`config.mk`:
```
export PLATFORM = ihp-sg13g2
export DESIGN_NAME = shapool_job_ctrl
export DESIGN_NICKNAME = d
export VERILOG_FILES = /design/src/rtl/shapool_job_ctrl.sv
export SDC_FILE = /design/constraint.sdc
export NUM_CORES = 1
export LEC_CHECK = 0
export BUFFER_PORTS_ARGS = -buffer_cell sg13g2_buf_4
export CAP_MARGIN = 20
export CORE_ASPECT_RATIO = 0.7
export CORE_MARGIN = 20
export CORE_UTILIZATION = 40
export DETAILED_ROUTE_END_ITERATION = 10
export GPL_TIMING_DRIVEN = 0
export PLACE_DENSITY = 0.7
export SLEW_MARGIN = 10
export SYNTH_ARGS = -nofsm -noshare
export SYNTH_HDL_FRONTEND = slang
export SYNTH_SLANG_ARGS = --single-unit
```
`constraint.sdc`:
```
create_clock -name clk -period 1.1 [get_ports clk]
set_input_delay 0.055 -clock clk [delete_from_list [all_inputs] [get_ports clk]]
set_output_delay 0.055 -clock clk [all_outputs]
set_load 0.03 [all_outputs]
```
`src/rtl/shapool_job_ctrl.sv`:
```
// shapool_job_ctrl: job loader and result collector wrapped around the shapool
// hashing pool. It shifts in a 47-byte job, releases the pool to run, then
// returns either the winning nonce counter or an exhaustion result over a
// valid/ready handshake.
module shapool_job_ctrl #(
    parameter  int POOL_SIZE_LOG2 = 0,
    localparam int NONCE_WIDTH    = 32 - POOL_SIZE_LOG2,
    localparam int JOB_BYTES      = 47
) (
    input  logic                   clk,
    input  logic                   reset,
    input  logic [7:0]             in_data,
    input  logic                   in_valid,
    output logic                   in_ready,
    input  logic                   abort,
    output logic [255:0]           sha_state,
    output logic [95:0]            message_head,
    output logic [15:0]            difficulty_bm,
    output logic [7:0]             nonce_start_MSB,
    output logic                   pool_reset_n,
    input  logic                   pool_success,
    input  logic [NONCE_WIDTH-1:0] pool_nonce,
    output logic                   result_valid,
    input  logic                   result_ready,
    output logic                   result_found,
    output logic [NONCE_WIDTH-1:0] result_nonce,
    output logic                   busy
);

    typedef enum logic [1:0] {
        S_LOAD = 2'd0,
        S_RUN  = 2'd1,
        S_DONE = 2'd2
    } state_t;

    state_t                 r_state;
    logic [5:0]             r_byte_cnt;
    logic [8*JOB_BYTES-1:0] r_job_sr;
    logic [NONCE_WIDTH-1:0] r_prev_nonce;
    logic                   r_pool_reset_n;
    logic                   r_result_valid;
    logic                   r_result_found;
    logic [NONCE_WIDTH-1:0] r_result_nonce;

    logic w_accept;
    logic w_last_byte;
    logic w_wrap;

    // Handshake and end-of-space decode
    assign w_accept    = in_valid && in_ready;
    assign w_last_byte = (r_byte_cnt == 6'(JOB_BYTES - 1));
    // A wrap is seen only as all-ones followed by zero on consecutive RUN cycles
    assign w_wrap      = (r_prev_nonce == '1) && (pool_nonce == '0);

    // Field mapping: first byte received lands in the top of sha_state
    assign {sha_state, message_head, difficulty_bm, nonce_start_MSB} = r_job_sr;

    assign in_ready     = (r_state == S_LOAD);
    assign busy         = (r_state == S_RUN);
    assign pool_reset_n = r_pool_reset_n;
    assign result_valid = r_result_valid;
    assign result_found = r_result_found;
    assign result_nonce = r_result_nonce;

    // Control FSM: load job, run pool, hold result until consumed
    always_ff @(posedge clk) begin
        if (reset) begin
            r_state        <= S_LOAD;
            r_byte_cnt     <= '0;
            r_job_sr       <= '0;
            r_prev_nonce   <= '0;
            r_pool_reset_n <= 1'b0;
            r_result_valid <= 1'b0;
            r_result_found <= 1'b0;
            r_result_nonce <= '0;
        end else begin
            case (r_state)
                S_LOAD: begin
                    if (abort) begin
                        // Restart counting but keep whatever bytes are already shifted in
                        r_byte_cnt <= '0;
                    end else if (w_accept) begin
                        r_job_sr <= {r_job_sr[8*JOB_BYTES-9:0], in_data};
                        if (w_last_byte) begin
                            r_byte_cnt     <= '0;
                            r_prev_nonce   <= '0;
                            r_pool_reset_n <= 1'b1;
                            r_state        <= S_RUN;
                        end else begin
                            r_byte_cnt <= r_byte_cnt + 6'd1;
                        end
                    end
                end
                S_RUN: begin
                    r_prev_nonce <= pool_nonce;
                    if (abort) begin
                        r_pool_reset_n <= 1'b0;
                        r_state        <= S_LOAD;
                    end else if (pool_success || w_wrap) begin
                        // Success outranks a same-cycle wrap
                        r_result_found <= pool_success;
                        r_result_nonce <= pool_nonce;
                        r_result_valid <= 1'b1;
                        r_pool_reset_n <= 1'b0;
                        r_state        <= S_DONE;
                    end
                end
                S_DONE: begin
                    if (result_ready) begin
                        r_result_valid <= 1'b0;
                        r_state        <= S_LOAD;
                    end
                end
                default: begin
                    r_state <= S_LOAD;
                end
            endcase
        end
    end

endmodule
```
# ---- Word-level counts from Yosys, hierarchy flattened
# Index checks and enable logic that the tools add are counted.
dict set report totals {
  out_inout_bits 413
  register_bits 451
  word_cells 60
}
dict set report classes {
  n_addsub 1
  mux 24
  eq_ne 11
  bitwise_logic 1
  n_reduce_logical 15
}
# operator count
set op_table {}
lappend op_table {{$mux 32} 3}
lappend op_table {{$pmux 32 s2} 1}
lappend op_table {{$eq 32x32->1 const B} 1}
lappend op_table {{$logic_not 32->1} 1}
lappend op_table {{$mux 6} 3}
lappend op_table {{$mux 2} 6}
lappend op_table {{$reduce_and 5->1} 2}
lappend op_table {{$mux 1} 8}
lappend op_table {{$reduce_and 4->1} 2}
lappend op_table {{$add 6x1->6 const B} 1}
lappend op_table {{$eq 6x6->1 const B} 1}
lappend op_table {{$ne 2x1->1 const B} 3}
lappend op_table {{$ne 2x2->1 const B} 3}
lappend op_table {{$pmux 2 s3} 1}
lappend op_table {{$reduce_and 3->1} 2}
lappend op_table {{$reduce_bool 2->1} 3}
lappend op_table {{$pmux 1 s2} 2}
lappend op_table {{$ne 3x2->1 const B} 1}
lappend op_table {{$eq 2x1->1 const B} 1}
lappend op_table {{$eq 2x2->1 const B} 1}
lappend op_table {{$logic_and 1x1->1} 2}
lappend op_table {{$logic_not 2->1} 1}
lappend op_table {{$reduce_and 2->1} 1}
lappend op_table {{$logic_or 1x1->1} 1}
lappend op_table {{$not 1->1} 1}

# ---- Longest topological paths before layout
# Gate-level depths: netlist of the first run.
dict set report logic_depth {
  depth_word 6
  ltp_mapped 9
  depth_no_buf 5
}

# ---- Least setup slack after synthesis of the first run
# No wires, ideal clock.
dict set report synth_timing {
  kind {register to register}
  startpoint {reg r_state[1]}
  endpoint {reg r_prev_nonce[10]}
  setup_time_ps 126
  stages_incl_launch_ff 9
  t_required_ps 974
  period_less_slack_ps 1214
  setup_slack_ps -114
  t_arrival_ps 1088
  path_cell_list {dfrbpq_1 buf_8 nor2_2 and3_2 buf_8 a21oi_2 buf_8 o21ai_1 a21oi_1}
}
dict set report synth_between {
  elab_chain_cells 4
  word_cells_on_any_way 9
}
# item line
set synth_rtl {}
lappend synth_rtl {{start: declaration} 36} ;# state_t r_state;
lappend synth_rtl {{start signal: assignment} 68} ;# r_state <= S_LOAD;
lappend synth_rtl {{start signal: assignment} 88} ;# r_state <= S_RUN;
lappend synth_rtl {{start signal: assignment} 98} ;# r_state <= S_LOAD;
lappend synth_rtl {{$logic_not 2->1 (*)} 58} ;# assign in_ready = (r_state == S_LOAD);
lappend synth_rtl {{net in_ready} 14} ;# output logic in_ready,
lappend synth_rtl {{$logic_and 1x1->1} 50} ;# assign w_accept = in_valid && in_ready;
lappend synth_rtl {{$ne 2x1->1 (no source line)} -}
lappend synth_rtl {{$reduce_and 4->1 (no source line)} -}
lappend synth_rtl {{end signal: assignment} 95} ;# r_prev_nonce <= pool_nonce;
lappend synth_rtl {{end: declaration} 39} ;# logic [NONCE_WIDTH-1:0] r_prev_nonce;
# The timed path passes the listed nets; every way through them passes the cells marked *.
# A chain may end at the register's enable or synchronous reset.

# ---- Worst setup path after layout of the first run
dict set report layout_timing {
  startpoint {reg r_prev_nonce[1]}
  endpoint {reg r_result_nonce[0], in the netlist result_nonce[0]}
}
dict set report layout_between {
  elab_chain_cells 4
}
# item line
set layout_rtl {}
lappend layout_rtl {{$eq 32x32->1} 53} ;# assign w_wrap = (r_prev_nonce == '1) && (pool_nonce == '0);
lappend layout_rtl {{$logic_and 1x1->1} 53}
lappend layout_rtl {{$logic_or 1x1->1} 99} ;# end else if (pool_success || w_wrap) begin
lappend layout_rtl {{$reduce_and 3->1 (no source line)} -}
lappend layout_rtl {{end signal: assignment} 102} ;# r_result_nonce <= pool_nonce;
lappend layout_rtl {{end: declaration} 43} ;# logic [NONCE_WIDTH-1:0] r_result_nonce;
# No other way between the ends.

==> results of run 1 <==
-- per-stage QoR --
stage | instances | util [%] | worst slack [ps] | power, W | hold slack [ps]
floorplan | 2547 | - | -101 | 0.0232 | 161
global route | 3388 | 72.0 | -271 | 0.0421 | 37.4
detailed placement | 3169 | 54.1 | -1370 | 0.0237 | 232
CTS | 3333 | 64.3 | -275 | 0.0403 | 1.04
finish | 3388 | 72.0 | -214 | 0.0413 | 53.9
global placement | 3003 | 52.7 | -330 | 0.0235 | 227
-- layer usage --
metal / track usage [%] / up-vias
Metal5: 0.0496 / -
Metal4: 0.531 / 21
Metal3: 17.7 / 702
Metal2: 30.0 / 9663
Metal1: - / 9490
-- flip-flops by register name (all words and copies together), names as in the netlist --
register      flops
r_job_sr        376
r_prev_nonce     32
result_nonce     32
r_byte_cnt        6
r_state           2
pool_reset_n      1
result_found      1
result_valid      1
-- worst max-delay path: stages, from the launching register on --
cell and delay [ps]:
dfrbpq_2 190, nand4_1 120, or4_1 210, or4_1 180, buf_8 90, nor2_2 70, buf_8 110, buf_1 120
o21ai_1 100
-- logic make-up after synthesis --
logic type / after synthesis / share of synthesized area (%)
compound gates: 489 / 12.4
flops: 451 / 61.4
simple gates: 973 / 21.2
xor+xnor: 4 / 0.161
other cells: 1 / 0.0202
buf+inv: 179 / 4.89
-- area by class of cell --
cell class / count / area [um2]
plain buffers: 158 / 3780
clock buffers: 82 / 3720
fillers: 3352 / 24700
inverters: 5 / 27.2
multi-input cells: 1466 / 16000
flip-flops and latches: 451 / 22100
tie cells: 451 / 3270
repair buffers: 775 / 14400
-- power by group through the flow --
stage / logic, W / registers, W / clock network, W
after floorplan: 0.000705 / 0.0225 / 0
after global placement: 0.00105 / 0.0224 / 0
after detailed placement: 0.00121 / 0.0224 / 0
after CTS: 0.00186 / 0.0223 / 0.0162
after global routing: 0.00294 / 0.0223 / 0.0169
final: 0.00282 / 0.0223 / 0.0162
-- layout by cell type, fill, tap and decap left out, drive strengths merged --
master	instances
a21o	2
a21oi	416
a221oi	2
and2	33
and3	1
buf	972
dfrbpq	451
dlygate4sd3	43
inv	5
nand2	791
nand2b	8
nand3	35
nand3b	33
nand4	40
nor2	13
nor2b	3
nor3	1
nor4	9
o21ai	69
or2	3
or4	3
tiehi	451
xnor2	2
xor2	2
-- what timing repair did --
item | CTS | global route
pin swaps | 150 | 292
gates resized for setup | 617 | 905
hold endpoints to repair | 74 | 1
endpoints found under the setup margin | 452 | 447
hold buffers | 42 | 1
setup buffers | 43 | 70
-- how the worst max path moves through the flow --
stage	slack (ps)	cells after the start	end	from
floorplan	-100	8	r_prev_nonce[10]	r_state[1]
global placement	-330	7	result_nonce[4]	r_prev_nonce[22]
detailed placement	-1370	12	r_job_sr[109]	r_state[1]
CTS	-280	10	r_prev_nonce[16]	r_state[1]
global route	-270	8	result_nonce[0]	r_prev_nonce[1]
finish	-210	8	result_nonce[0]	r_prev_nonce[1]
==> results.json, run 1 <==
{
  "p_int_w": 0.0346,
  "drtIter0Drc": 1438,
  "critPathCaptureType": "register",
  "yosys-top-cells-count": "nand2_1, dfrbpq_1, a21oi_1",
  "cts.clk_slew.worst_paths_ps": 20,
  "top_layer": "Metal5",
  "vdd_drop_max_mv": 20.4,
  "gr-total-overflow": 0,
  "hold_path_class": "in -> reg",
  "grt_antenna_before_repair": 0,
  "slew-limit-headroom_pct": 87.9,
  "p_leak_nw": 2300,
  "drv_cap": 0,
  "worstReg2RegStart": "r_prev_nonce[1]",
  "metal2_length_mm": 66.8,
  "layout-drive-gt1-share_pct": 50.4,
  "yosys.area.top_type": "dfrbpq_1",
  "arrival_ps": 1510,
  "post_drt_wl_per_cell_um": 35.2,
  "synthFlopType": "dfrbpq_1",
  "drc": 0,
  "r2r_end": "result_nonce[0]",
  "grt_pass1_vias": 19500,
  "slew_violations": 0,
  "fin_setup_tns_ps": -42160,
  "power_frac_seq_pct": 53.9,
  "synthDistinctLibCells": 31,
  "min_from": "reset",
  "worst_pin_slew_ps": 304,
  "nNetsFinal": 3428,
  "rows": 65,
  "grt_pass1_wl_mm": 157,
  "critical_path_class": "reg -> reg",
  "port_buffers": 456,
  "ctsRootBufferMaster": "buf_16",
  "skew_ps": 8.19,
  "wl_metal4_mm": 5.57,
  "fp.dieW_um": 399,
  "r2r_cells": 8,
  "violations": "fanout limit, setup timing",
  "avgSynthCellArea_um2": 17.2,
  "areaGrowthSynthToFinish_pct": 75.9,
  "clock_sinks": 451,
  "drv_fanout": 1,
  "globalplace.congestion": 0.543,
  "yosysWarnings": 1,
  "cts_made_buffers": 74,
  "yosysMostFrequentCell": "nand2_1",
  "grt_max_degree": 17,
  "swShare_pct": 16.2,
  "antenna_cells": 0,
  "hold_viol_final": 0,
  "synthTopCellsByArea": "dfrbpq_1, nand2_1, a21oi_1",
  "clock_power_share_pct": 39.2,
  "rsz0062_at_grt": "true",
  "cts_max_level": 4,
  "viasPerCell": 5.87,
  "finalSetupViolCount": 428,
  "yosys.area.top_type_share_pct": 61.4,
  "r2r_setup_slack_ps": -210,
  "num_vias": 19900,
  "place_area_mm2": 0.0476,
  "dieArea_mm2": 0.116,
  "cts_max_path_buffers": 3,
  "hpwl_mm": 82.3,
  "routed_wl_mm": 119,
  "status": "complete, but fails checks",
  "syn_area_mm2": 0.0360,
  "ys_seq_elements": 451,
  "hold_path_depth": 5,
  "syn-instance-count": 2097,
  "start_util_pct": 40.9,
  "ys_seq_area_share_pct": 61.4,
  "worst_slack_ps": -214,
  "p_switching_w": 0.00671,
  "dr.pass1.iters": 5,
  "period_needed_ps": 1310,
  "ios": 459,
  "clk_latency_ps": 320,
  "core_mm2": 0.0880,
  "antenna_left": 0,
  "finalCritPeriodShare_pct": 119,
  "grt_usage_pct": 11.7,
  "p_comb_share_pct": 6.8,
  "dieHeight_um": 291,
  "max_freq_mhz": 761,
  "tap_cells": 0,
  "route.metal3.wl_mm": 46.7,
  "min_to": "result_valid",
  "crit_fanout": 4,
  "required_ps": 1290,
  "final_area_mm2": 0.0633,
  "power.density_mw_per_mm2": 652,
  "critical_path.startpoint_type": "register",
  "cts_tree": "done"
}
Note: power is estimated with default switching activity, not from simulation.
==> run 2, diff against run 1 <==
Settings changed: CELL_PAD_IN_SITES_DETAIL_PLACEMENT set to 0, CELL_PAD_IN_SITES_GLOBAL_PLACEMENT set to 1, CORE_UTILIZATION 40 to 35, PLACE_DENSITY 0.7 to not set, PLACE_DENSITY_LB_ADDON set to 0.1.
==> results.json, run 2 (synthesized netlist as in run 1, its figures left out) <==
{
  "hold_viol_final": 0,
  "gr-total-overflow": 0,
  "p_switching_w": 0.00646,
  "num_vias": 18100,
  "dieHeight_um": 308,
  "mostFrequentLayoutCells": "nand2_1, buf_4, tiehi, dfrbpq_1, nand2_2",
  "drtIter0Drc": 901,
  "areaGrowthSynthToFinish_pct": 65.1,
  "finish.utilization_pct": 58.6,
  "worst_slack_ps": -143,
  "critPathCaptureType": "register",
  "worstReg2RegStart": "r_prev_nonce[4]",
  "rsz0062_at_grt": "true",
  "cts_made_buffers": 74,
  "critical_path.startpoint_type": "register",
  "critical_path_class": "reg -> reg",
  "worst_pin_slew_ps": 297,
  "nNetsFinal": 3402,
  "whs_ps": 55.7,
  "grt_pass1_vias": 19000,
  "ios": 459,
  "p_leak_nw": 3180,
  "cts.clk_slew.worst_paths_ps": 30,
  "power_w": 0.0407,
  "hold_path_class": "in -> reg",
  "largest_reg_flops": 376,
  "finalCritPeriodShare_pct": 113,
  "skew_ps": 8.08,
  "slew-limit-headroom_pct": 88.1,
  "drv_cap": 0,
  "fp.dieW_um": 423,
  "core_mm2": 0.101,
  "dieArea_mm2": 0.131,
  "layout.cells.most_common": "nand2_1",
  "period_needed_ps": 1240,
  "required_ps": 1300,
  "globalplace.congestion": 0.500,
  "violations": "fanout limit, setup timing",
  "max_freq_mhz": 804,
  "crit_fanout": 8,
  "slew_violations": 0,
  "status": "complete, but fails checks",
  "min_from": "pool_nonce[24]",
  "startpoint": "r_prev_nonce[4]",
  "swShare_pct": 15.9,
  "routed_wl_mm": 106,
  "power.density_mw_per_mm2": 685,
  "largest-register": "r_job_sr",
  "grt_usage_pct": 10.1,
  "p_comb_share_pct": 5.6,
  "tap_cells": 0,
  "clock_power_share_pct": 39.7,
  "drc": 0,
  "fin_cells": 3362,
  "port_buffers": 456,
  "ctsRootBufferMaster": "buf_16",
  "antenna_cells": 0,
  "cts_tree": "done",
  "drv_fanout": 1,
  "cts_max_path_buffers": 3,
  "clock_sinks": 451,
  "dr.pass1.iters": 5,
  "cts_max_level": 4,
  "clk_latency_ps": 320,
  "start_util_pct": 35.5,
  "grt_max_degree": 17,
  "arrival_ps": 1440,
  "antenna_left": 0,
  "hpwl_mm": 82.7,
  "post_drt_wl_per_cell_um": 31.7,
  "power_frac_seq_pct": 54.7,
  "layout-drive-gt1-share_pct": 39.4,
  "dp_cells": 3169,
  "grt_antenna_before_repair": 0,
  "grt_pass1_wl_mm": 151,
  "fin_setup_tns_ps": -22470,
  "rows": 70,
  "finalSetupViolCount": 403,
  "viasPerCell": 5.40,
  "p_int_w": 0.0342,
  "vdd_drop_max_mv": 15.2
}
-- run 2: cell types whose count changed in the layout (fill, tap and decap cells not counted), moves of 13 or more --
cell	previous run	this run
a21oi_1	85	181
nand2_2	565	292
buf_8	61	77
a21oi_2	331	235
buf_16	256	188
buf_2	15	39
buf_4	461	474
nand2_1	226	499
-- run 2: stage by stage --
stage | setup slack [ps] | area (um2)
6_report | -143 | 59400
5_1_grt | -192 | 59400
4_1_cts | -244 | 55600
3_5_place_dp | -1370 | 47600
3_3_place_gp | -380 | 46400
2_1_floorplan | -101 | 39800
-- run 2: path summary, 6_finish.rpt --
path,endpoint,slack [ps],depth (start not counted)
worst max-delay path,result_nonce[23],-140,8
worst min-delay path,result_nonce[24],60,4
worst max register to register,result_nonce[23],-140,8
worst min register to register,r_job_sr[105],310,2
-- run 2: cell type report --
class | instances | area, um2
Tie cell | 451 | 3270
Sequential cell | 451 | 22100
Fill cell | 5244 | 41900
Timing Repair Buffer | 738 | 12200
Buffer | 169 | 3560
Multi-Input combinational cell | 1466 | 14500
Inverter | 5 | 27.2
Clock buffer | 82 | 3720
-- run 2: what timing repair did --
item	in CTS	in global routing
endpoints found under the hold margin	73	1
pin swaps	126	178
gates resized for setup	539	472
setup buffers	30	51
endpoints found under the setup margin	452	453
hold buffers	42	1
gates cloned	0	0
-- run 2: power by group through the flow --
stage               Clock, W  Sequential [W]  Combinational, W
floorplan                  0          0.0225          0.000705
global placement           0          0.0224           0.00110
detailed placement         0          0.0224           0.00125
CTS                   0.0163          0.0223           0.00178
global route          0.0170          0.0223           0.00244
finish                0.0162          0.0223           0.00228
-- run 2: critical path: stages (launching register included) --
cell and delay (ps):
dfrbpq_1 180, nand4_1 110, or4_1 180, or4_1 230
nor2_2 90, buf_8 110, buf_16 80, buf_16 70
o21ai_1 70
-- run 2: metal layers --
layer	routed length [um]	track usage, %	vias up	part of all wire, %
Metal1	-	-	9420	-
Metal2	60000	25.3	8490	56
Metal3	45100	15.9	223	42
Metal4	1330	0.0744	13	1.2
Metal5	108	0	-	0.10
==> run 3, diff against run 2 <==
Settings changed: REMOVE_ABC_BUFFERS set to 1.
==> results.json, run 3 (synthesized netlist as in run 1, its figures left out) <==
{
  "drc": 0,
  "wl_metal4_mm": 1.43,
  "p_leak_nw": 3140,
  "dieHeight_um": 308,
  "dr.pass1.iters": 4,
  "critical_path_class": "reg -> reg",
  "drv_fanout": 1,
  "place_area_mm2": 0.0461,
  "hpwl_mm": 73.5,
  "tap_cells": 0,
  "clock_sinks": 451,
  "rows": 70,
  "areaGrowthSynthToFinish_pct": 67.8,
  "viasPerCell": 5.39,
  "antenna_left": 0,
  "arrival_ps": 1570,
  "vdd_drop_max_mv": 23.7,
  "hold_path_class": "in -> reg",
  "largest_reg_flops": 376,
  "nNetsFinal": 3349,
  "period_needed_ps": 1370,
  "start_util_pct": 35.5,
  "grt_usage_pct": 9.21,
  "fp.dieW_um": 423,
  "cpMaxStageDelayCell": "dfrbpq_2",
  "slew-limit-headroom_pct": 85.8,
  "gr-total-overflow": 0,
  "critPathCaptureType": "register",
  "cts_made_buffers": 74,
  "clk_latency_ps": 320,
  "seq_area_mm2": 0.0221,
  "multi_input_area_mm2": 0.0152,
  "grt_pass1_wl_mm": 139,
  "crit_fanout": 7,
  "grt_max_degree": 17,
  "status": "complete, but fails checks",
  "drtIter0Drc": 779,
  "cp_cell_sequence": "nor2_2 > and3_2 > buf_8 > buf_16 > buf_16 > a21oi_2 > buf_8 > buf_16 > o21ai_1 > a21oi_1",
  "antenna_cells": 0,
  "drv_cap": 0,
  "swShare_pct": 15.9,
  "cts_max_level": 4,
  "layout-drive-gt1-share_pct": 44.7,
  "metal2_length_mm": 60.1,
  "p_comb_share_pct": 6.0,
  "routed_wl_mm": 99.5,
  "worst_slack_ps": -274,
  "final_area_mm2": 0.0604,
  "mostFrequentLayoutCells": "buf_4, tiehi, dfrbpq_1, nand2_2, nand2_1",
  "cts.clk_slew.worst_paths_ps": 30,
  "critical_path.startpoint_type": "register",
  "rsz0062_at_grt": "true",
  "core_mm2": 0.101,
  "port_buffers": 458,
  "max_freq_mhz": 728,
  "ctsRootBufferMaster": "buf_16",
  "clock_power_share_pct": 39.5,
  "grt_pass1_vias": 17900,
  "power.density_mw_per_mm2": 676,
  "finish.utilization_pct": 59.6,
  "route.metal3.wl_mm": 38.0,
  "cpMostUsedCell": "buf_16",
  "skew_ps": 7.12,
  "post_drt_wl_per_cell_um": 30.1,
  "cts_max_path_buffers": 3,
  "p_switching_w": 0.00648,
  "p_int_w": 0.0344,
  "ios": 459,
  "power_frac_seq_pct": 54.5,
  "grt_antenna_before_repair": 0,
  "hold_viol_final": 0,
  "globalplace.congestion": 0.517,
  "worst_pin_slew_ps": 355,
  "finalCritPeriodShare_pct": 125,
  "slew_violations": 0,
  "required_ps": 1290,
  "dieArea_mm2": 0.131,
  "violations": "fanout limit, setup timing",
  "num_vias": 17800,
  "finalSetupViolCount": 450,
  "cpPeakStageDelay_ps": 200,
  "largest-register": "r_job_sr",
  "fill_cells": 5132,
  "cts_tree": "done",
  "layout.cells.most_common": "buf_4"
}
-- run 3: cell types whose count changed in the layout (fill, tap and decap cells not counted), sizes merged --
cell         delta
buf            -52
dlygate4sd3     -1
-- run 3: power by group through the flow --
stage	Sequential (W)	Clock, W	Combinational (W)
2_1_floorplan	0.0225	0	0.000378
3_3_place_gp	0.0224	0	0.000826
3_5_place_dp	0.0224	0	0.00106
4_1_cts	0.0223	0.0164	0.00139
5_1_grt	0.0223	0.0170	0.00258
6_report	0.0223	0.0161	0.00243
-- run 3: metal layers --
metal / share of wire [%] / vias to the layer above / GRT usage [%]
Metal1: - / 9309 / -
Metal2: 60 / 8311 / 24.8
Metal3: 38 / 211 / 13.1
Metal4: 1.4 / 0 / 0.126
Metal5: 0 / - / 0
-- run 3: cell type report --
| type | count | area share, % |
|---|---|---|
| sequential | 451 | 36.6 |
| timing repair buffer | 854 | 26.6 |
| multi-input combinational | 1466 | 25.2 |
| clock buffer | 82 | 6.15 |
| tie | 451 | 5.42 |
| inverter | 5 | 0.0540 |
-- run 3: worst max-delay path: cells and delay by family (launching register included) --
kind            cells  cell delay [ps]
buf+inv             5              440
compound gates      3              320
simple gates        2              280
flops               1              200
-- run 3: timing repair --
item                       CTS  global route
setup endpoints to repair  452           451
hold buffers                42             0
hold endpoints to repair    75             0
gates resized for setup    301          1056
pin swaps                   32           382
setup buffers               19            76
-- run 3: per-stage QoR --
stage	total power (W)	setup TNS (ps)	instances	hold WS (ps)	worst slack, ps
2_1_floorplan	0.0228	-2715870	2373	108	-6960
3_3_place_gp	0.0233	-5071340	2831	226	-12770
3_5_place_dp	0.0235	-389030	3098	228	-1430
4_1_cts	0.0400	-63640	3236	6.27	-237
5_1_grt	0.0418	-99590	3309	20.8	-338
6_report	0.0408	-75930	3309	57.7	-274
-- run 3: path summary, 6_finish.rpt --
kind / start / slack [ps] / cells after the start / endpoint
worst min register to register: r_job_sr[375] / 290 / 2 / r_job_sr[375]
worst min-delay path: abort / 60 / 4 / r_byte_cnt[4]
worst max-delay path: r_state[1] / -270 / 10 / r_prev_nonce[21]
worst max register to register: r_state[1] / -270 / 10 / r_prev_nonce[21]
